--- src/rtl/fpu_seq_pkg.sv ---
// ---------------------------------------------------------------------------
// fpu_seq_pkg
// Shared definitions for the FPU ALU issue sequencer:
//   - ALU operation encodings
//   - response flag bit positions
//   - sequencer FSM state encoding
//   - the queued request record (op + two IEEE-754 single operands)
// ---------------------------------------------------------------------------
package fpu_seq_pkg;

    localparam logic [1:0] OP_ADD = 2'd0;
    localparam logic [1:0] OP_SUB = 2'd1;   // a - b
    localparam logic [1:0] OP_MUL = 2'd2;
    localparam logic [1:0] OP_DIV = 2'd3;   // a / b

    localparam int FLG_UDF = 0;
    localparam int FLG_OVF = 1;
    localparam int FLG_EXC = 2;

    typedef enum logic [1:0] {
        ST_IDLE   = 2'd0,
        ST_SETTLE = 2'd1,
        ST_HOLD   = 2'd2
    } state_e;

    typedef struct packed {
        logic [1:0]  op;
        logic [31:0] a;
        logic [31:0] b;
    } req_t;

    localparam int REQ_W = $bits(req_t);

endpackage

--- src/rtl/fpu_alu_sequencer_if.sv ---
// ---------------------------------------------------------------------------
// fpu_alu_sequencer_if
// Bundles the three channels around the sequencer:
//   req_*  : valid/ready request channel (operands + op)
//   alu_*  : registered operands out to the combinational ALU, result/flags back
//   rsp_*  : valid/ready registered response channel
// Modports:
//   slave  : the sequencer itself
//   master : the surrounding system (requester, ALU, response consumer)
// ---------------------------------------------------------------------------
interface fpu_alu_sequencer_if;

    logic        req_valid;
    logic        req_ready;
    logic [31:0] req_a;
    logic [31:0] req_b;
    logic [1:0]  req_op;

    logic [31:0] alu_input1;
    logic [31:0] alu_input2;
    logic [1:0]  alu_oper;
    logic [31:0] alu_result;
    logic        alu_overflow;
    logic        alu_underflow;
    logic        alu_exception;

    logic        rsp_valid;
    logic        rsp_ready;
    logic [31:0] rsp_result;
    logic [2:0]  rsp_flags;
    logic [1:0]  rsp_op;

    modport slave (
        input  req_valid, req_a, req_b, req_op,
        output req_ready,
        output alu_input1, alu_input2, alu_oper,
        input  alu_result, alu_overflow, alu_underflow, alu_exception,
        output rsp_valid, rsp_result, rsp_flags, rsp_op,
        input  rsp_ready
    );

    modport master (
        output req_valid, req_a, req_b, req_op,
        input  req_ready,
        input  alu_input1, alu_input2, alu_oper,
        output alu_result, alu_overflow, alu_underflow, alu_exception,
        input  rsp_valid, rsp_result, rsp_flags, rsp_op,
        output rsp_ready
    );

endinterface

--- src/rtl/fpu_req_fifo.sv ---
// ---------------------------------------------------------------------------
// fpu_req_fifo
// Small request queue, DEPTH entries (power of two) of WIDTH bits.
// Ports:
//   clk, rst_n          : clock, asynchronous active-low reset
//   push, push_data     : write one entry (caller guarantees !full)
//   pop, pop_data       : pop_data shows the head; pop advances it
//   full, empty, count  : occupancy, all from the registered count
// ---------------------------------------------------------------------------
module fpu_req_fifo #(
    parameter int WIDTH = 66,
    parameter int DEPTH = 4
) (
    input  logic                       clk,
    input  logic                       rst_n,
    input  logic                       push,
    input  logic [WIDTH-1:0]           push_data,
    input  logic                       pop,
    output logic [WIDTH-1:0]           pop_data,
    output logic                       full,
    output logic                       empty,
    output logic [$clog2(DEPTH):0]     count
);

    localparam int AW = $clog2(DEPTH);
    localparam logic [AW:0] FULL_CNT = (AW+1)'(DEPTH);

    logic [WIDTH-1:0] r_mem [DEPTH];
    logic [AW-1:0]    r_wr_ptr;
    logic [AW-1:0]    r_rd_ptr;
    logic [AW:0]      r_count;

    // Storage carries no reset; only pointers and count define validity.
    always_ff @(posedge clk) begin
        if (push) begin
            r_mem[r_wr_ptr] <= push_data;
        end
    end

    // Pointers are exactly AW bits wide, so wrap modulo DEPTH is free.
    always_ff @(posedge clk or negedge rst_n) begin
        if (!rst_n) begin
            r_wr_ptr <= '0;
            r_rd_ptr <= '0;
            r_count  <= '0;
        end else begin
            if (push) r_wr_ptr <= r_wr_ptr + 1'b1;
            if (pop)  r_rd_ptr <= r_rd_ptr + 1'b1;
            case ({push, pop})
                2'b10:   r_count <= r_count + 1'b1;
                2'b01:   r_count <= r_count - 1'b1;
                default: r_count <= r_count;
            endcase
        end
    end

    assign pop_data = r_mem[r_rd_ptr];
    assign full     = (r_count == FULL_CNT);
    assign empty    = (r_count == '0);
    assign count    = r_count;

endmodule

--- src/rtl/fpu_alu_sequencer.sv ---
// ---------------------------------------------------------------------------
// fpu_alu_sequencer
// Issue stage in front of a combinational IEEE-754 single-precision ALU.
// Requests are queued, then issued one at a time: operands are registered
// onto the ALU inputs, held for SETTLE_CYCLES, and the ALU result and flags
// are captured into a registered response that is held until consumed.
// Ports:
//   clk, rst_n    : clock, asynchronous active-low reset
//   bus (slave)   : req_* request channel, alu_* ALU bus, rsp_* response
//   sticky_clr    : clears the accumulated flags
//   sticky_flags  : OR of every captured rsp_flags since reset/clear
//   busy          : FSM not idle
// ---------------------------------------------------------------------------
module fpu_alu_sequencer
    import fpu_seq_pkg::*;
#(
    parameter int DEPTH         = 4,
    parameter int SETTLE_CYCLES = 2
) (
    input  logic                   clk,
    input  logic                   rst_n,
    fpu_alu_sequencer_if.slave     bus,
    input  logic                   sticky_clr,
    output logic [2:0]             sticky_flags,
    output logic                   busy
);

    localparam int CW = $clog2(SETTLE_CYCLES + 1);
    localparam logic [CW-1:0]              SETTLE_LOAD = CW'(SETTLE_CYCLES);
    localparam logic [$clog2(DEPTH):0]     FULL_CNT    = ($clog2(DEPTH)+1)'(DEPTH);

    state_e              r_state;
    logic [CW-1:0]       r_cnt;
    logic [31:0]         r_alu_a;
    logic [31:0]         r_alu_b;
    logic [1:0]          r_alu_op;
    logic                r_rsp_valid;
    logic [31:0]         r_rsp_result;
    logic [2:0]          r_rsp_flags;
    logic [1:0]          r_rsp_op;

    req_t                w_push_data;
    req_t                w_head;
    logic                w_push;
    logic                w_pop;
    logic                w_full;
    logic                w_empty;
    logic [$clog2(DEPTH):0] w_count;
    logic                w_capture;
    logic [2:0]          w_cap_flags;

    // req_ready is a function of the registered count only, so a pop in the
    // same cycle never opens a slot for a push while full.
    assign bus.req_ready = (w_count != FULL_CNT);
    assign w_push        = bus.req_valid && !w_full;
    assign w_push_data   = '{op: bus.req_op, a: bus.req_a, b: bus.req_b};

    // Operands are loaded from the head either out of IDLE or straight out
    // of HOLD when the current response is consumed.
    assign w_pop = !w_empty &&
                   ((r_state == ST_IDLE) || ((r_state == ST_HOLD) && bus.rsp_ready));

    fpu_req_fifo #(
        .WIDTH (REQ_W),
        .DEPTH (DEPTH)
    ) u_fifo (
        .clk       (clk),
        .rst_n     (rst_n),
        .push      (w_push),
        .push_data (w_push_data),
        .pop       (w_pop),
        .pop_data  (w_head),
        .full      (w_full),
        .empty     (w_empty),
        .count     (w_count)
    );

    assign w_capture              = (r_state == ST_SETTLE) && (r_cnt == CW'(1));
    assign w_cap_flags[FLG_UDF]   = bus.alu_underflow;
    assign w_cap_flags[FLG_OVF]   = bus.alu_overflow;
    assign w_cap_flags[FLG_EXC]   = bus.alu_exception;

    always_ff @(posedge clk or negedge rst_n) begin
        if (!rst_n) begin
            r_state      <= ST_IDLE;
            r_cnt        <= '0;
            r_alu_a      <= '0;
            r_alu_b      <= '0;
            r_alu_op     <= '0;
            r_rsp_valid  <= 1'b0;
            r_rsp_result <= '0;
            r_rsp_flags  <= '0;
            r_rsp_op     <= '0;
        end else begin
            if (w_pop) begin
                r_alu_a  <= w_head.a;
                r_alu_b  <= w_head.b;
                r_alu_op <= w_head.op;
                r_cnt    <= SETTLE_LOAD;
            end
            case (r_state)
                ST_IDLE: begin
                    if (w_pop) r_state <= ST_SETTLE;
                end
                ST_SETTLE: begin
                    r_cnt <= r_cnt - 1'b1;
                    if (w_capture) begin
                        r_rsp_result <= bus.alu_result;
                        r_rsp_flags  <= w_cap_flags;
                        r_rsp_op     <= r_alu_op;
                        r_rsp_valid  <= 1'b1;
                        r_state      <= ST_HOLD;
                    end
                end
                ST_HOLD: begin
                    if (bus.rsp_ready) begin
                        r_rsp_valid <= 1'b0;
                        r_state     <= w_pop ? ST_SETTLE : ST_IDLE;
                    end
                end
                default: r_state <= ST_IDLE;
            endcase
        end
    end

    // Clear drops the old bits but a capture on the same edge still lands.
    for (genvar gi = 0; gi < 3; gi++) begin : g_sticky
        logic r_bit;
        always_ff @(posedge clk or negedge rst_n) begin
            if (!rst_n) begin
                r_bit <= 1'b0;
            end else if (w_capture) begin
                r_bit <= w_cap_flags[gi] | (r_bit & ~sticky_clr);
            end else if (sticky_clr) begin
                r_bit <= 1'b0;
            end
        end
        assign sticky_flags[gi] = r_bit;
    end

    assign bus.alu_input1 = r_alu_a;
    assign bus.alu_input2 = r_alu_b;
    assign bus.alu_oper   = r_alu_op;
    assign bus.rsp_valid  = r_rsp_valid;
    assign bus.rsp_result = r_rsp_result;
    assign bus.rsp_flags  = r_rsp_flags;
    assign bus.rsp_op     = r_rsp_op;
    assign busy           = (r_state != ST_IDLE);

endmodule

--- src/flat_wrapper.sv ---
// flat-port wrapper written by rule: the top's interface ports become plain ports
module fpu_alu_sequencer_flat import fpu_seq_pkg::*;
#(
    parameter int DEPTH         = 4,
    parameter int SETTLE_CYCLES = 2
)
  (clk, rst_n, sticky_clr, sticky_flags, busy, bus_req_valid, bus_req_a, bus_req_b, bus_req_op, bus_req_ready, bus_alu_input1, bus_alu_input2, bus_alu_oper, bus_alu_result, bus_alu_overflow, bus_alu_underflow, bus_alu_exception, bus_rsp_valid, bus_rsp_result, bus_rsp_flags, bus_rsp_op, bus_rsp_ready);
  fpu_alu_sequencer_if bus_i ();
  input  logic clk;
  input  logic rst_n;
  input  logic sticky_clr;
  output logic [2:0] sticky_flags;
  output logic busy;
  input wire logic [$bits(bus_i.req_valid)-1:0] bus_req_valid;
  input wire logic [$bits(bus_i.req_a)-1:0] bus_req_a;
  input wire logic [$bits(bus_i.req_b)-1:0] bus_req_b;
  input wire logic [$bits(bus_i.req_op)-1:0] bus_req_op;
  output wire logic [$bits(bus_i.req_ready)-1:0] bus_req_ready;
  output wire logic [$bits(bus_i.alu_input1)-1:0] bus_alu_input1;
  output wire logic [$bits(bus_i.alu_input2)-1:0] bus_alu_input2;
  output wire logic [$bits(bus_i.alu_oper)-1:0] bus_alu_oper;
  input wire logic [$bits(bus_i.alu_result)-1:0] bus_alu_result;
  input wire logic [$bits(bus_i.alu_overflow)-1:0] bus_alu_overflow;
  input wire logic [$bits(bus_i.alu_underflow)-1:0] bus_alu_underflow;
  input wire logic [$bits(bus_i.alu_exception)-1:0] bus_alu_exception;
  output wire logic [$bits(bus_i.rsp_valid)-1:0] bus_rsp_valid;
  output wire logic [$bits(bus_i.rsp_result)-1:0] bus_rsp_result;
  output wire logic [$bits(bus_i.rsp_flags)-1:0] bus_rsp_flags;
  output wire logic [$bits(bus_i.rsp_op)-1:0] bus_rsp_op;
  input wire logic [$bits(bus_i.rsp_ready)-1:0] bus_rsp_ready;
  assign bus_i.req_valid = bus_req_valid;
  assign bus_i.req_a = bus_req_a;
  assign bus_i.req_b = bus_req_b;
  assign bus_i.req_op = bus_req_op;
  assign bus_req_ready = bus_i.req_ready;
  assign bus_alu_input1 = bus_i.alu_input1;
  assign bus_alu_input2 = bus_i.alu_input2;
  assign bus_alu_oper = bus_i.alu_oper;
  assign bus_i.alu_result = bus_alu_result;
  assign bus_i.alu_overflow = bus_alu_overflow;
  assign bus_i.alu_underflow = bus_alu_underflow;
  assign bus_i.alu_exception = bus_alu_exception;
  assign bus_rsp_valid = bus_i.rsp_valid;
  assign bus_rsp_result = bus_i.rsp_result;
  assign bus_rsp_flags = bus_i.rsp_flags;
  assign bus_rsp_op = bus_i.rsp_op;
  assign bus_i.rsp_ready = bus_rsp_ready;
  fpu_alu_sequencer #(.DEPTH(DEPTH), .SETTLE_CYCLES(SETTLE_CYCLES)) u_core (.clk(clk), .rst_n(rst_n), .bus(bus_i), .sticky_clr(sticky_clr), .sticky_flags(sticky_flags), .busy(busy));
endmodule
--- config.mk ---
export PLATFORM = ihp-sg13g2
export DESIGN_NAME = fpu_alu_sequencer_flat
export DESIGN_NICKNAME = d
export VERILOG_FILES = /design/src/rtl/fpu_seq_pkg.sv /design/src/rtl/fpu_alu_sequencer_if.sv /design/src/rtl/fpu_req_fifo.sv /design/src/rtl/fpu_alu_sequencer.sv /design/src/flat_wrapper.sv
export SDC_FILE = /design/constraint.sdc
export NUM_CORES = 1
export LEC_CHECK = 0
export BUFFER_PORTS_ARGS = -buffer_cell sg13g2_buf_1
export CAP_MARGIN = 20
export CELL_PAD_IN_SITES_DETAIL_PLACEMENT = 1
export CELL_PAD_IN_SITES_GLOBAL_PLACEMENT = 2
export CORE_ASPECT_RATIO = 1.2
export CORE_MARGIN = 22
export CORE_UTILIZATION = 45
export DETAILED_ROUTE_END_ITERATION = 16
export GPL_ROUTABILITY_DRIVEN = 0
export PLACE_DENSITY = 0.85
export SLEW_MARGIN = 20
export SYNTH_ARGS = -nofsm -noshare
export SYNTH_HDL_FRONTEND = slang
export SYNTH_SLANG_ARGS = --single-unit
--- constraint.sdc ---
create_clock -name clk -period 1.4 [get_ports clk]
set_input_delay 0.28 -clock clk [delete_from_list [all_inputs] [get_ports clk]]
set_output_delay 0.28 -clock clk [all_outputs]
set_load 0.01 [all_outputs]
--- ihp-sg13g2_excerpts/config.mk ---
# Excerpt of ihp-sg13g2/config.mk
# The design's config.mk overrides what is set with ?=.
export DONT_USE_CELLS += \
sg13g2_lgcp_1 \
sg13g2_sighold \
sg13g2_slgcp_1 \
sg13g2_dfrbp_2
export MIN_ROUTING_LAYER    ?= Metal2
export MAX_ROUTING_LAYER    ?= Metal5
--- ihp-sg13g2_excerpts/tech.lef ---
# Excerpt of ihp-sg13g2/lef/sg13g2_tech.lef
LAYER Metal2
  TYPE ROUTING ;
  DIRECTION VERTICAL ;
  PITCH 0.48 ;
  WIDTH 0.20 ;
END Metal2
LAYER Metal3
  TYPE ROUTING ;
  DIRECTION HORIZONTAL ;
  PITCH 0.42 ;
  WIDTH 0.20 ;
END Metal3
LAYER Metal4
  TYPE ROUTING ;
  DIRECTION VERTICAL ;
  PITCH 0.48 ;
  WIDTH 0.20 ;
END Metal4
LAYER Metal5
  TYPE ROUTING ;
  DIRECTION HORIZONTAL ;
  PITCH 0.42 ;
  WIDTH 0.20 ;
END Metal5
# Excerpt of ihp-sg13g2/lef/sg13g2_stdcell.lef
SITE CoreSite
  CLASS CORE ;
  SIZE 0.48 BY 3.78 ;
END CoreSite
--- ihp-sg13g2_excerpts/setRC.tcl ---
# Excerpt of ihp-sg13g2/setRC.tcl
# kohm/um and pF/um, for estimates until the routed wires are extracted.
set_layer_rc -layer Metal2 -resistance 2.53519E-03 -capacitance 1.69121E-04
set_layer_rc -layer Metal3 -resistance 1.54329E-03 -capacitance 1.82832E-04
set_layer_rc -layer Metal4 -resistance 6.31424E-04 -capacitance 1.66454E-04
set_layer_rc -layer Metal5 -resistance 6.84051E-04 -capacitance 8.57431E-05
set_wire_rc -signal -resistance 2.07259E-03 -capacitance 1.73072E-04
set_wire_rc -clock -resistance 2.48603E-03 -capacitance 1.44812E-04
--- ihp-sg13g2_excerpts/cells.lib ---
/* An excerpt, not the whole library; the values are those that the flow read. Cells: for some kinds
   of gate, the type with the most total area after synthesis of run 1. Some cells of the worst
   setup path after synthesis of run 1 are included. Delay tables are given for some arcs of that
   path, cut to the rows and columns near its slews and loads. Of an arc's conditions, only those
   that set its delay on the path are kept. Everything else is left out. */
/* ihp-sg13g2/lib/sg13g2_stdcell_typ_1p20V_25C.lib */
library (sg13g2_stdcell_typ_1p20V_25C) {
  delay_model : table_lookup;
  capacitive_load_unit (1,pf);
  leakage_power_unit : "1pW";
  time_unit : "1ns";
  voltage_unit : "1V";
  nom_temperature : 25;
  nom_voltage : 1.2;
  operating_conditions (sg13g2_stdcell_typ_1p20V_25C) {
    process : 1;
    temperature : 25;
    voltage : 1.2;
  }
  lu_table_template (TIMING_DELAY_7x7ds1) {
    variable_1 : input_net_transition;
    variable_2 : total_output_net_capacitance;
  }
  cell (sg13g2_and4_2) {
    area : 16.3296;
    pin (X) {
      direction : "output";
      function : "(A*B*C*D)";
      timing () {
        related_pin : "D";
        timing_sense : positive_unate;
        timing_type : combinational;
        cell_rise (TIMING_DELAY_7x7ds1) {
          index_1 ("0.0186, 0.0966, 0.174");
          index_2 ("0.001, 0.0468");
          values ( \
            "0.16799, 0.266941", \
            "0.1966, 0.295924", \
            "0.218312, 0.318436" \
          );
        }
      }
    }
    pin (A) {
      direction : "input";
      capacitance : 0.00237367;
      rise_capacitance : 0.00236495;
      fall_capacitance : 0.0023824;
    }
    pin (B) {
      direction : "input";
      capacitance : 0.00249258;
      rise_capacitance : 0.00253172;
      fall_capacitance : 0.00245345;
    }
    pin (C) {
      direction : "input";
      capacitance : 0.00249039;
      rise_capacitance : 0.00253879;
      fall_capacitance : 0.00244199;
    }
    pin (D) {
      direction : "input";
      capacitance : 0.0024971;
      rise_capacitance : 0.00255491;
      fall_capacitance : 0.00243929;
    }
  }
  cell (sg13g2_buf_16) {
    area : 45.36;
    cell_leakage_power : 1385.39;
    pin (X) {
      direction : "output";
      function : "A";
      timing () {
        related_pin : "A";
        timing_sense : positive_unate;
        timing_type : combinational;
        cell_rise (TIMING_DELAY_7x7ds1) {
          index_1 ("0.0186, 0.0966");
          index_2 ("0.001, 0.3744, 0.624");
          values ( \
            "0.0559696, 0.129942, 0.174003", \
            "0.09361, 0.168776, 0.212744" \
          );
        }
      }
    }
    pin (A) {
      direction : "input";
      capacitance : 0.0170499;
      rise_capacitance : 0.0173358;
      fall_capacitance : 0.016764;
    }
  }
  cell (sg13g2_buf_8) {
    area : 23.5872;
    pin (X) {
      direction : "output";
      function : "A";
      timing () {
        related_pin : "A";
        timing_sense : positive_unate;
        timing_type : combinational;
        cell_rise (TIMING_DELAY_7x7ds1) {
          index_1 ("0.0186, 0.0966");
          index_2 ("0.001, 0.1872, 0.312");
          values ( \
            "0.0558704, 0.128711, 0.172578", \
            "0.0936785, 0.167695, 0.211413" \
          );
        }
      }
    }
    pin (A) {
      direction : "input";
      capacitance : 0.00856578;
      rise_capacitance : 0.00870885;
      fall_capacitance : 0.00842272;
    }
  }
  cell (sg13g2_dfrbpq_1) {
    area : 48.9888;
    cell_leakage_power : 510.516;
    pin (Q) {
      direction : "output";
      function : "IQ";
      timing () {
        related_pin : "CLK";
        timing_sense : non_unate;
        timing_type : rising_edge;
        cell_rise (TIMING_DELAY_7x7ds1) {
          index_1 ("0.0186, 0.0966");
          index_2 ("0.001, 0.0234, 0.039");
          values ( \
            "0.156312, 0.221556, 0.264872", \
            "0.193883, 0.259702, 0.303134" \
          );
        }
      }
    }
    pin (CLK) {
      direction : "input";
      capacitance : 0.00276968;
      rise_capacitance : 0.00296935;
      fall_capacitance : 0.00253673;
    }
    pin (D) {
      direction : "input";
      capacitance : 0.00141962;
      rise_capacitance : 0.00140953;
      fall_capacitance : 0.00142972;
    }
    pin (RESET_B) {
      direction : "input";
      capacitance : 0.00508666;
      rise_capacitance : 0.00509659;
      fall_capacitance : 0.00507838;
    }
    ff (IQ,IQN) {
      clear : "RESET_B'";
      clocked_on : "CLK";
      next_state : "D";
    }
  }
  cell (sg13g2_mux2_1) {
    area : 18.144;
    cell_leakage_power : 246.339;
    pin (X) {
      direction : "output";
      function : "(!S*A0)+(S*A1)";
      timing () {
        related_pin : "S";
        timing_sense : negative_unate;
        timing_type : combinational;
        when : "(A0 * !A1)";
        cell_fall (TIMING_DELAY_7x7ds1) {
          index_1 ("0.0186, 0.0966, 0.174");
          index_2 ("0.001, 0.0234, 0.039");
          values ( \
            "0.138607, 0.204684, 0.240811", \
            "0.171992, 0.237997, 0.274246", \
            "0.193266, 0.259153, 0.295551" \
          );
        }
      }
    }
    pin (A0) {
      direction : "input";
      capacitance : 0.00278055;
      rise_capacitance : 0.00282301;
      fall_capacitance : 0.00273808;
    }
    pin (A1) {
      direction : "input";
      capacitance : 0.00288461;
      rise_capacitance : 0.0029269;
      fall_capacitance : 0.00284232;
    }
    pin (S) {
      direction : "input";
      capacitance : 0.00505031;
      rise_capacitance : 0.00509659;
      fall_capacitance : 0.00500403;
    }
  }
  cell (sg13g2_or3_1) {
    area : 12.7008;
    pin (X) {
      direction : "output";
      function : "(A+B+C)";
      timing () {
        related_pin : "A";
        timing_sense : positive_unate;
        timing_type : combinational;
        cell_rise (TIMING_DELAY_7x7ds1) {
          index_1 ("0.0186, 0.0966");
          index_2 ("0.001, 0.0234");
          values ( \
            "0.0645564, 0.132197", \
            "0.105442, 0.173477" \
          );
        }
      }
    }
    pin (A) {
      direction : "input";
      capacitance : 0.00259423;
      rise_capacitance : 0.00260481;
      fall_capacitance : 0.00258366;
    }
    pin (B) {
      direction : "input";
      capacitance : 0.00252763;
      rise_capacitance : 0.00256438;
      fall_capacitance : 0.00249088;
    }
    pin (C) {
      direction : "input";
      capacitance : 0.00240308;
      rise_capacitance : 0.00249939;
      fall_capacitance : 0.00230678;
    }
  }
}
Yosys cells after proc, flatten, opt, wreduce, memory -nomap -nowiden
Memories as Yosys holds them, arrays and structs flattened. A register that Yosys moved wholly into a read port is not among the register bits.
Index checks and enable logic that the tools add are counted.
{"block": "classes", "n_addsub": 5, "n_eq_ne": 10, "mux": 17, "bitwise_logic": 7, "reduce_logical": 18}
{"cell": "$mux 2", "count": 5}
{"cell": "$reduce_bool 2->1", "count": 5}
{"cell": "$mux 1", "count": 9}
{"cell": "$eq 2x1->1 const B", "count": 3}
{"cell": "$pmux 2 s3", "count": 1}
{"cell": "$pmux 3 s2", "count": 1}
{"cell": "$reduce_and 3->1", "count": 2}
{"cell": "$add 2x1->2 const B", "count": 2}
{"cell": "$eq 2x2->1 const B", "count": 2}
{"cell": "$logic_and 1x1->1", "count": 4}
{"cell": "$ne 2x2->1 const B", "count": 2}
{"cell": "$add 3x1->3 const B", "count": 1}
{"cell": "$and 1x1->1", "count": 3}
{"cell": "$eq 3x3->1 const B", "count": 1}
{"cell": "$logic_not 1->1", "count": 3}
{"cell": "$logic_not 3->1", "count": 1}
{"cell": "$ne 3x3->1 const B", "count": 1}
{"cell": "$or 1x1->1", "count": 3}
{"cell": "$sub 3x1->3 const B", "count": 1}
{"cell": "$logic_not 2->1", "count": 1}
{"cell": "$ne 2x1->1 const B", "count": 1}
{"cell": "$pmux 1 s2", "count": 1}
{"cell": "$reduce_and 2->1", "count": 1}
{"cell": "$sub 2x1->2 const B", "count": 1}
{"cell": "2 further kinds", "count": 2}
{"block": "totals", "regBits": 52, "ram_bits": 264, "input_bits": 106, "word_cells": 70, "n_memories": 1}
{"memory": "u_core.u_fifo.r_mem", "words": 4, "word_bits": 66, "rd": 1, "rd_ports_with_merged_regs": 1, "wr": 1, "line": "fpu_req_fifo.sv:28", "source": "logic [WIDTH-1:0] r_mem [DEPTH];"}

Longest topological paths before layout
Gate-level depths: netlist of run 1.
{"block": "depth", "ltp_word": 7, "depth_mapped": 8}

Modules after synthesis
From an unflattened synthesis of run 1, not the netlist that was laid out.
{"block": "hier_totals", "cells_unflattened": 932, "hier_area_um2": 29574.7}
{"module": "fpu_req_fifo", "instances": 1, "cells_each": 673, "area_each_um2": 21587.7, "seq_area_each_um2": 13276.0}
{"module": "fpu_alu_sequencer", "instances": 1, "cells_each": 259, "area_each_um2": 7987.0, "seq_area_each_um2": 5437.8}

Worst setup path before layout of run 1
OpenSTA, ideal clock, no wires.
{"block": "synth_path", "path_kind": "register to register", "startpoint": "register u_core.u_fifo.r_count[0] (netlist: u_core.u_fifo.count[0])", "endpoint": "memory u_core.u_fifo.r_mem[3][25]", "setup_ps": 122, "arrival_time_ps": 1032, "setup_slack_ps": 246, "stages_incl_launch_ff": 9, "n_path_buf": 5, "synth_period_minus_slack_ps": 1154, "path_cell_list": "dfrbpq_1 -> buf_16 -> or3_1 -> buf_8 -> and4_2 -> buf_8 -> buf_16 -> buf_16 -> mux2_1"}
{"block": "synth_between", "elab_chain_cells": 5}
{"element": "from (decl)", "line": "fpu_req_fifo.sv:31", "source": "logic [AW:0] r_count;"}
{"element": "from (signal assigned)", "line": "fpu_req_fifo.sv:50", "source": "2'b10: r_count <= r_count + 1'b1;"}
{"element": "from (signal assigned)", "line": "fpu_req_fifo.sv:51", "source": "2'b01: r_count <= r_count - 1'b1;"}
{"element": "from (signal assigned)", "line": "fpu_req_fifo.sv:52", "source": "default: r_count <= r_count;"}
{"element": "$eq 3x3->1", "line": "fpu_req_fifo.sv:58", "source": "assign full = (r_count == FULL_CNT);"}
{"element": "$logic_not 1->1", "line": "fpu_alu_sequencer.sv:55", "source": "assign w_push = bus.req_valid && !w_full;"}
{"element": "$logic_and 1x1->1", "line": "fpu_alu_sequencer.sv:55"}
{"element": "$mux 1", "line": "fpu_req_fifo.sv:35", "source": "if (push) begin"}
{"element": "$mux 1 (implied by the code)", "line": "fpu_req_fifo.sv:36", "source": "r_mem[r_wr_ptr] <= push_data;"}
{"element": "to (decl)", "line": "fpu_req_fifo.sv:28"}
Every way passes these cells.

Worst setup path in the final report of run 1
{"block": "layout_path", "startpoint": "register u_core.u_fifo.r_count[2] (netlist: u_core.u_fifo.count[2])", "endpoint": "memory u_core.u_fifo.r_mem[0][61]"}
The elaborated chain is that of the path after synthesis.

Use of the excerpt's cells after synthesis of run 1
{"cell": "dfrbpq_1", "count": 382, "area_um2": 18713.7}
{"cell": "mux2_1", "count": 355, "area_um2": 6441.1}
{"cell": "buf_16", "count": 21, "area_um2": 952.6}
{"cell": "buf_8", "count": 19, "area_um2": 448.2}
{"cell": "and4_2", "count": 2, "area_um2": 32.7}
{"cell": "or3_1", "count": 2, "area_um2": 25.4}
{"cell": "other types (28)", "count": 171, "area_um2": 3692.3}
{"cell": "all cells", "count": 952, "area_um2": 30305.9}

Cell delays on the worst setup path before layout of run 1
OpenSTA, ideal clock, no wires.
{"block": "synth_launch", "path_kind": "register to register", "launch_clock_arrival_ns": 0.0000}
{"cell": "dfrbpq_1", "pins": "CLK -> Q", "edge_in_out": "rise -> rise", "input_slew_ns": 0.0000, "fanout": 1, "load_pF": 0.0173, "arc_delay_ns": 0.1948}
{"cell": "buf_16", "pins": "A -> X", "edge_in_out": "rise -> rise", "input_slew_ns": 0.0798, "fanout": 10, "load_pF": 0.0283, "arc_delay_ns": 0.0910}
{"cell": "or3_1", "pins": "A -> X", "edge_in_out": "rise -> rise", "input_slew_ns": 0.0239, "fanout": 1, "load_pF": 0.0087, "arc_delay_ns": 0.0906}
{"cell": "buf_8", "pins": "A -> X", "edge_in_out": "rise -> rise", "input_slew_ns": 0.0472, "fanout": 7, "load_pF": 0.0275, "arc_delay_ns": 0.0802}
{"cell": "and4_2", "pins": "D -> X", "edge_in_out": "rise -> rise", "input_slew_ns": 0.0284, "fanout": 1, "load_pF": 0.0087, "arc_delay_ns": 0.1883}
{"cell": "buf_8", "pins": "A -> X", "edge_in_out": "rise -> rise", "input_slew_ns": 0.0533, "fanout": 3, "load_pF": 0.0348, "arc_delay_ns": 0.0860}
{"cell": "buf_16", "pins": "A -> X", "edge_in_out": "rise -> rise", "input_slew_ns": 0.0321, "fanout": 10, "load_pF": 0.0999, "arc_delay_ns": 0.0822}
{"cell": "buf_16", "pins": "A -> X", "edge_in_out": "rise -> rise", "input_slew_ns": 0.0390, "fanout": 10, "load_pF": 0.0510, "arc_delay_ns": 0.0758}
{"cell": "mux2_1", "pins": "S -> X", "edge_in_out": "rise -> fall", "input_slew_ns": 0.0275, "fanout": 1, "load_pF": 0.0014, "arc_delay_ns": 0.1437}
{"block": "synth_capture", "arrival_time_ns": 1.0324, "required_ns": 1.2784, "setup_slack_ns": 0.2459}

==> results of run 1 <==
## layer usage
layer   global-route usage [%]  part of all wire (%)
Metal3                    11.7                    43
Metal2                    19.5                    56
Metal5                       0                     0
Metal4                       0                  0.83
## layout make-up
class	count	area [sq um]	area share [%]
Sequential cell	382	18700	51.5
Multi-Input combinational cell	491	9800	27.0
Timing Repair Buffer	337	3270	9.00
Clock buffer	57	2590	7.12
Tie cell	264	1920	5.27
Inverter	8	49.0	0.135
Clock inverter	1	7.26	0.0200
## layout by cell type (no fill, tap or decap), drive strengths merged
master	synthesis	layout
tiehi	1	264
xnor2	3	3
nand2b	3	3
nand3	5	5
inv	8	9
mux2	367	367
and3	1	1
mux4	66	66
nor3	3	3
buf	70	394
or2	2	2
nor2	6	6
nor2b	6	6
a221oi	3	3
and2	1	1
o21ai	4	4
nand3b	1	1
dfrbpq	382	382
xor2	1	1
a21oi	5	5
or3	2	2
and4	2	2
nor4	1	1
a21o	4	4
nand2	5	5
## worst register-to-register path: stages, from the launching register on
cell,delay [ns]
dfrbpq_1,0.24
inv_4,0.05
or3_1,0.20
nand3_1,0.07
buf_4,0.11
buf_4,0.09
buf_2,0.10
buf_4,0.14
mux2_1,0.17
## per-stage QoR
step | worst slack, ns | util [%] | hold slack (ns) | power [W]
3_3_place_gp | -0.119 | 50.3 | 0.280 | 0.0368
3_5_place_dp | -0.122 | 50.3 | 0.286 | 0.0372
2_1_floorplan | 0.246 | - | 0.267 | 0.0339
5_1_grt | 0.0260 | 54.2 | 0.147 | 0.0480
4_1_cts | 0.0158 | 54.1 | 0.145 | 0.0464
6_report | 0.101 | 54.2 | 0.183 | 0.0459
## sequential cells by signal (all words and copies together), names as in the netlist
register and flops:
u_core.u_fifo.count 3, u_core.r_cnt 2, u_core.bus.alu_input2 32, u_core.bus.rsp_valid 1, u_core.bus.rsp_result 32, u_core.r_state 2
u_core.bus.rsp_op 2, u_core.bus.alu_input1 32, u_core.bus.alu_oper 2, u_core.u_fifo.r_rd_ptr 2, u_core.g_sticky.r_bit 3, u_core.u_fifo.r_mem 264
u_core.u_fifo.r_wr_ptr 2, u_core.bus.rsp_flags 3
## kinds of logic (layout without fill, tap and decap cells)
group                     Yosys count  in the layout  share of synthesized area, %
AOI/OAI and AO/OA                  16             16                         0.581
xor gates and xnor gates            4              4                         0.192
buffers and inverters              78            403                          5.90
DFF                               382            382                          61.7
muxes                             433            433                          30.3
other                               1            264                        0.0239
and+or+nand+nor                    38             38                          1.22
## power groups by stage
| stage | Sequential, W | Clock, W | Combinational (W) |
|---|---|---|---|
| 2_1_floorplan | 0.0241 | 0 | 0.00980 |
| 3_3_place_gp | 0.0243 | 0 | 0.0125 |
| 3_5_place_dp | 0.0245 | 0 | 0.0127 |
| 4_1_cts | 0.0244 | 0.00917 | 0.0128 |
| 5_1_grt | 0.0248 | 0.00956 | 0.0136 |
| 6_report | 0.0243 | 0.00905 | 0.0125 |
## worst min path at each step
| stage | end | slack [ns] |
|---|---|---|
| 6_report | u_core.g_sticky[2].r_bit | 0.18 |
| 5_1_grt | u_core.g_sticky[2].r_bit | 0.15 |
| 4_1_cts | u_core.g_sticky[2].r_bit | 0.15 |
| 3_5_place_dp | u_core.g_sticky[2].r_bit | 0.29 |
| 3_3_place_gp | u_core.g_sticky[2].r_bit | 0.28 |
| 2_1_floorplan | u_core.g_sticky[2].r_bit | 0.27 |
==> impl_metrics.ini, run 1 <==
[cts]
hold_buffers = 0
htree_levels = 3
clkLatencyLatePin_ns = 0.27
cts_resized = 0
cts_tree = built
cts_inserted_buffers = 57
clock_path_buffers = 3
postCtsSetupBuffers = 0
clockRootBuffer = buf_16
cts.sinks = 382
clk_pin_slew_ns = 0.03

[synth]
synth_seq_cells = 382
syn_area_sq_um = 30300
ys_types = 34
syn_area_per_cell_sq_um = 31.8
synth_top_area_share_pct = 61.7
synth_common_cells = dfrbpq_1, mux2_1, mux4_1
synth_top_area_cell = dfrbpq_1
ys_seq_area_share_pct = 61.7
syn_inst = 952
ys_top_cells_by_area = dfrbpq_1, mux2_1, mux4_1
yosys_most_used_dff = dfrbpq_1
yosysMostFrequentCell = dfrbpq_1
ys_warn_count = 1

[power_and_ir_drop]
p_sw_w = 0.00956
power.share.combinational_pct = 27.3
switching_share_pct = 20.8
powerDensity_nw_per_um2 = 1260
ir_drop_mv = 11.3
seq_power_share_pct = 53.0
p_int_w = 0.0364
clkPwrFrac_pct = 19.7
leakagePower_nw = 2090

[setup_path]
cp-endpoint = u_core.u_fifo.r_mem[0][61]
end_kind = flip-flop
r2r_setup_slack_ns = 0.10
r2r-start = u_core.u_fifo.count[2]
cp_num_buf_inv = 5
timing.critical_path.from = u_core.u_fifo.count[2]
cp.required_ns = 1.55
r2r.worst_path.cells = 8
cp_top_family = buffers and inverters
arrival_ns = 1.45
path_depth = 8
cp_slowest_stage_delay_ns = 0.24
path_common_cell = buf_4
slowest_stage = dfrbpq_1
critPathLaunchType = flip-flop
path_cells = inv_4 > or3_1 > nand3_1 > buf_4 > buf_4 > buf_2 > buf_4 > mux2_1
path_max_fanout = 8
path_class = flip-flop to flip-flop
rr_endpoint = u_core.u_fifo.r_mem[0][61]

[timing]
rsz0062_at_grt = false
setup_viol = 0
layout_min_cycle_time_ns = 1.30
clock.fmax_mhz = 770
drv_slew = 0
fin_worst_skew_ns = 0.00729
drv_fanout = 0
hold_viol = 0
tightest_slew_ns = 0.390
timing.final.crit_share_pct = 92.8
fin_setup_tns_ns = 0
slew-limit-headroom_pct = 84.4

[place]
placed_area_sq_um = 33700
numPortBuffers = 214
dp_cells = 1480
dp.final_hpwl_mm = 40.8

[grt]
grt_pass1_vias = 10400
grt_pass1_wl_mm = 80.9
grt_overflow = 0
antenna_found_initial = 1
grt_max_degree = 9
grt_use_total_pct = 7.57

[routing]
wl_per_cell_microns = 34.7
routed_wl_mm = 53.5
dr.pass1.iters = 4
vias = 8959
drt_iter0_drc = 279
drc = 0
vias_per_cell = 5.82
metal4_wirelength_microns = 446
drtAntennaViolNets = 0
wl_metal2_mm = 30.1
wl_metal3_mm = 22.9

[min_path]
worstHoldPathType = primary input to flip-flop
min_from = bus_alu_exception
worstHoldPathCells = 3

[floorplanning]
start_util_pct = 45.2
die-width_microns = 281
die_h_microns = 328
rows = 75
die-area_sq_um = 92200
ioPinCount = 215
nWellTaps = 0
core_sq_um = 67100

[finish]
design_area_sq_um = 36300
nFillCells = 3767
layout.nets = 1647
area_delta_synth_final_pct = 19.9
insertedDiodeCount = 0
drive_gt1_share_pct = 11.2
fin_cells = 1540

[status]
outcome = completed

[job]
drv_cap = 0
Note: power is estimated with default switching activity, not from simulation.
==> run 2, diff against run 1 <==
--- a/config.mk
+++ b/config.mk
@@ -10,11 +10,11 @@
 export CELL_PAD_IN_SITES_DETAIL_PLACEMENT = 1
 export CELL_PAD_IN_SITES_GLOBAL_PLACEMENT = 2
 export CORE_ASPECT_RATIO = 1.2
-export CORE_MARGIN = 22
-export CORE_UTILIZATION = 45
+export CORE_MARGIN = 20
+export CORE_UTILIZATION = 34
 export DETAILED_ROUTE_END_ITERATION = 16
 export GPL_ROUTABILITY_DRIVEN = 0
-export PLACE_DENSITY = 0.85
+export PLACE_DENSITY = 0.67
 export SLEW_MARGIN = 20
 export SYNTH_ARGS = -nofsm -noshare
 export SYNTH_HDL_FRONTEND = slang
==> run 2 against run 1 <==
Against the previous run:
- core utilization fell by 13 points
- critical path depth fell by 2
- sequential share of layout area fell by 0.075 points
- final area is 0.15% higher
- via count down 1.3%
- sequential cell count did not move
- first-iteration DRC count shrank 19%
- highest routed layer unchanged
- worst setup slack gained 0.037 ns
==> impl_metrics.ini, run 2 (synthesis gave the netlist of run 1 again) <==
[status]
outcome = completed

[timing]
timing.final.crit_share_pct = 90.1
rsz0062_at_grt = false
setup_viol = 0
layout_min_cycle_time_ns = 1.26
clock.fmax_mhz = 793
hold_viol = 0
drv_fanout = 0
tightest_slew_ns = 0.292
setup_ws_ns = 0.139
slew-limit-headroom_pct = 88.4
fin_worst_skew_ns = 0.00799
drv_slew = 0

[power_and_ir_drop]
p_sw_w = 0.00957
seq_power_share_pct = 52.8
power.share.combinational_pct = 27.3
powerDensity_nw_per_um2 = 1270
leakagePower_nw = 3360
clkPwrFrac_pct = 19.8
p_int_w = 0.0365
finalPower_w = 0.0461
ir_drop_mv = 12.5
switching_share_pct = 20.8

[setup_path]
rr_endpoint = u_core.u_fifo.r_mem[3][6]
r2r.worst_path.cells = 6
end_kind = flip-flop
r2r-start = u_core.u_fifo.count[2]
path_class = flip-flop to flip-flop
path_max_fanout = 6
r2r_setup_slack_ns = 0.14
cp.required_ns = 1.56
timing.critical_path.from = u_core.u_fifo.count[2]
arrival_ns = 1.42
critPathLaunchType = flip-flop

[cts]
postCtsSetupBuffers = 0
cts_inserted_buffers = 57
hold_buffers = 0
cts_tree = built
cts_resized = 0
clock_path_buffers = 3
clk_pin_slew_ns = 0.02
cts.sinks = 382
clockRootBuffer = buf_16
clkLatencyLatePin_ns = 0.29
htree_levels = 3

[routing]
dr.pass1.iters = 4
routed_wl_mm = 54.5
vias_per_cell = 5.71
drt_iter0_drc = 226
drtAntennaViolNets = 0
vias = 8839
drc = 0
wl_per_cell_microns = 35.2

[finish]
layout.nets = 1655
insertedDiodeCount = 0
layout_commonest_cell = dfrbpq_1
mostFrequentLayoutCells = dfrbpq_1, mux2_1, tiehi, buf_1, mux4_1
design_area_sq_um = 36400
largest_reg_flops = 264
regMostFlops = u_core.u_fifo.r_mem
finish.utilization_pct = 41.6
area_delta_synth_final_pct = 20.1
drive_gt1_share_pct = 10.7

[place]
placed_area_sq_um = 33800
dp.final_hpwl_mm = 42.0
place_ws_ns = -0.0841
numPortBuffers = 214

[floorplanning]
die-area_sq_um = 115000
nWellTaps = 0
die_h_microns = 367
rows = 85
core_sq_um = 87400
die-width_microns = 313
ioPinCount = 215
start_util_pct = 34.7

[job]
drv_cap = 0

[min_path]
min_from = bus_alu_exception
worstHoldPathType = primary input to flip-flop
min_to = u_core.g_sticky[2].r_bit
worstHoldPathCells = 3

[grt]
grt_max_degree = 9
grt_pass1_wl_mm = 81.5
grt_pass1_vias = 10400
antenna_found_initial = 0
grt_overflow = 0
grt_use_total_pct = 6.26
-- run 2: how the worst max path moves through the flow --
stage / end / slack (ns) / depth (start not counted)
after floorplan: u_core.u_fifo.r_mem[3][25] / 0.25 / 8
after global placement: u_core.u_fifo.r_mem[0][31] / -0.02 / 7
after detailed placement: u_core.u_fifo.r_mem[0][32] / -0.08 / 7
after CTS: bus_req_ready / 0.05 / 4
after global routing: bus_req_ready / 0.03 / 4
final: u_core.u_fifo.r_mem[3][6] / 0.14 / 6
-- run 2: worst max-delay path, cell delays in order, from the launching register on --
cell      delay (ns)
dfrbpq_2        0.22
inv_4           0.04
or3_1           0.12
and4_2          0.28
buf_2           0.18
buf_2           0.14
mux2_1          0.17
-- run 2: metrics by stage --
step / setup TNS, ns / std cells / hold WS [ns]
floorplan: 0 / 1215 / 0.267
global placement: -0.449 / 1489 / 0.280
detailed placement: -4.13 / 1490 / 0.290
CTS: 0 / 1548 / 0.131
global route: 0 / 1548 / 0.128
finish: 0 / 1548 / 0.181
-- run 2: final cells by class --
cell class / count / area (sq um)
repair buffers: 345 / 3320
inverters: 8 / 49.0
clock inverters: 1 / 7.26
flip-flops and latches: 382 / 18700
fillers: 5351 / 51100
clock buffers: 57 / 2590
multi-input cells: 491 / 9800
tie cells: 264 / 1920
-- run 2: power groups by stage --
stage               clock [W]  sequential [W]  combinational (W)
floorplan                   0          0.0241            0.00980
global placement            0          0.0244             0.0127
detailed placement          0          0.0245             0.0128
CTS                   0.00931          0.0244             0.0129
global route          0.00967          0.0248             0.0137
finish                0.00913          0.0243             0.0126
-- run 2: per-layer routing --
layer	routed length, microns	vias to the layer above	GRT usage [%]
Metal3	26400	10	10.9
Metal4	48	0	0
Metal2	28000	4012	14.5
Metal1	-	4817	-
Metal5	0	-	0
==> run 3, diff against run 2 <==
--- a/config.mk
+++ b/config.mk
@@ -5,6 +5,7 @@
 export SDC_FILE = /design/constraint.sdc
 export NUM_CORES = 1
 export LEC_CHECK = 0
+export ABC_AREA = 1
 export BUFFER_PORTS_ARGS = -buffer_cell sg13g2_buf_1
 export CAP_MARGIN = 20
 export CELL_PAD_IN_SITES_DETAIL_PLACEMENT = 1
@@ -13,8 +14,8 @@
 export CORE_MARGIN = 20
 export CORE_UTILIZATION = 34
 export DETAILED_ROUTE_END_ITERATION = 16
-export GPL_ROUTABILITY_DRIVEN = 0
-export PLACE_DENSITY = 0.67
+export GPL_ROUTABILITY_DRIVEN = 1
+export PLACE_DENSITY = 0.73
 export SLEW_MARGIN = 20
 export SYNTH_ARGS = -nofsm -noshare
 export SYNTH_HDL_FRONTEND = slang
==> run 3 against run 2 <==
Against the previous run:
- synthesized cell count up 76%
- cell count up 51%
- highest routed layer unchanged
- sequential cell count unchanged
- final area up 3.6%
- critical path type unchanged
- register-to-register slack about the same
- sequential share of layout area down 1.8 points
- clock-buffer cell count unchanged
==> impl_metrics.ini, run 3 <==
[floorplanning]
start_util_pct = 34.3
core_sq_um = 92900
die_h_microns = 376
nWellTaps = 0
die-area_sq_um = 120000
rows = 88
ioPinCount = 215
die-width_microns = 320

[synth]
synth_top_area_cell = dfrbpq_1
yosys_most_used_dff = dfrbpq_1
syn_inst = 1674
ys_warn_count = 1
ys_top_cells_by_area = dfrbpq_1, o21ai_1, mux2_1
synth_top_area_share_pct = 58.7
ys_seq_area_share_pct = 58.7
yosysMostFrequentCell = o21ai_1
syn_area_per_cell_sq_um = 19.1
synth_seq_cells = 382
syn_area_sq_um = 31900
ys_types = 22
synth_common_cells = o21ai_1, dfrbpq_1, nand2_1

[place]
dp.final_hpwl_mm = 50.6
dp_cells = 2275
numPortBuffers = 214
routabilityCongestion = 0.504

[routing]
wl_metal3_mm = 28.1
metal4_wirelength_microns = 185
wl_metal2_mm = 35.7
drtAntennaViolNets = 0
drt_iter0_drc = 384
vias_per_cell = 5.40
drc = 0
dr.pass1.iters = 4
vias = 12600
routed_wl_mm = 64.0
wl_per_cell_microns = 27.4

[setup_path]
critPathLaunchType = flip-flop
end_kind = flip-flop
path_max_fanout = 8
cp.required_ns = 1.56
arrival_ns = 1.41
path_class = flip-flop to flip-flop

[power_and_ir_drop]
finalPower_w = 0.0447
powerDensity_nw_per_um2 = 1190
leakagePower_nw = 3470
ir_drop_mv = 10.5

[finish]
drive_gt1_share_pct = 8.73
layout.nets = 2443
fin_cells = 2336
regMostFlops = u_core.u_fifo.r_mem
layout_commonest_cell = o21ai_1
area_delta_synth_final_pct = 18.3
largest_reg_flops = 264
insertedDiodeCount = 0
mostFrequentLayoutCells = o21ai_1, dfrbpq_1, buf_1, tiehi, nand2_1

[timing]
timing.final.crit_share_pct = 89.5
rsz0062_at_grt = false
layout_min_cycle_time_ns = 1.25
hold_viol = 0
setup_viol = 0
drv_fanout = 0
drv_slew = 0
fin_worst_skew_ns = 0.00568
clock.fmax_mhz = 798
slew-limit-headroom_pct = 90.5
tightest_slew_ns = 0.237

[cts]
clockRootBuffer = buf_16
hold_buffers = 0
cts.sinks = 382
htree_levels = 3
clock_path_buffers = 3
clk_pin_slew_ns = 0.02
clkLatencyLatePin_ns = 0.28
cts_tree = built
cts_inserted_buffers = 57

[grt]
grt_overflow = 0
grt_pass1_vias = 14000
grt_pass1_wl_mm = 99.1
grt_use_total_pct = 6.98
grt_max_degree = 9
antenna_found_initial = 0

[job]
drv_cap = 0

[status]
outcome = completed

[min_path]
worstHoldPathType = primary input to flip-flop
-- run 3: area by class of cell --
class / count / area (sq um)
tie cells: 264 / 1920
repair buffers: 461 / 3970
multi-input cells: 1016 / 9670
clock buffers: 57 / 2590
fillers: 6398 / 55200
flip-flops and latches: 382 / 18700
inverters: 155 / 862
clock inverters: 1 / 7.26
-- run 3: worst max-delay path: stages (launching register included) --
cell,delay [ns]
dfrbpq_1,0.20
nor2_2,0.11
a21oi_2,0.12
nand3_1,0.06
buf_4,0.14
buf_4,0.11
buf_2,0.13
buf_4,0.16
nand2_1,0.06
o21ai_1,0.04
-- run 3: cell families (layout without fill, tap and decap cells) --
group                  count (synthesis)  count (layout)  synth area share, %
other                                  1             264               0.0228
AND/OR/NAND/NOR                      367             367                 9.00
multiplexers                          96              96                 5.46
AO/OA/AOI/OAI                        548             548                 15.6
buffers and inverters                275             674                 11.0
flip-flops                           382             382                 58.7
XOR/XNOR                               5               5                0.228
-- run 3: repair_timing --
item / CTS / global route
gates resized for setup: 4 / 6
gates cloned: 0 / 0
pin swaps: 0 / 3
setup buffers: 0 / 3
setup endpoints to repair: 10 / 19
-- run 3: worst paths after layout --
check,start,to,slack (ns),cells after the start
worst min-delay path,bus_alu_exception,u_core.g_sticky[2].r_bit,0.18,3
worst min register to register,u_core.u_fifo.r_mem[0][54],u_core.u_fifo.r_mem[0][54],0.29,2
worst max register to register,u_core.u_fifo.count[1],u_core.u_fifo.r_mem[2][63],0.15,9
worst max-delay path,u_core.u_fifo.count[1],u_core.u_fifo.r_mem[2][63],0.15,9
max in group asynchronous,rst_n,u_core.bus.rsp_result[9],0.66,4
min in group asynchronous,rst_n,u_core.bus.alu_input2[9],0.32,2
-- run 3: report_power, final --
group          internal, W  switching (W)
sequential          0.0219        0.00174
clock              0.00592        0.00320
combinational      0.00527        0.00669
-- run 3: routing by layer --
metal | share of wire, % | global-route usage (%)
Metal5 | 0 | 0
Metal4 | 0.29 | 0
Metal3 | 44 | 11.1
Metal2 | 56 | 17.4
-- run 3: stage by stage --
stage	setup TNS, ns	setup slack [ns]	instance area (sq um)	util [%]	hold slack [ns]
2_1_floorplan	0	0.375	33800	-	0.267
3_3_place_gp	0	0.0976	35100	37.7	0.277
6_report	0	0.147	37700	40.6	0.181
3_5_place_dp	-0.199	-0.0291	35100	37.7	0.281
5_1_grt	0	0.0383	37700	40.6	0.121
4_1_cts	0	0.0643	37700	40.6	0.123
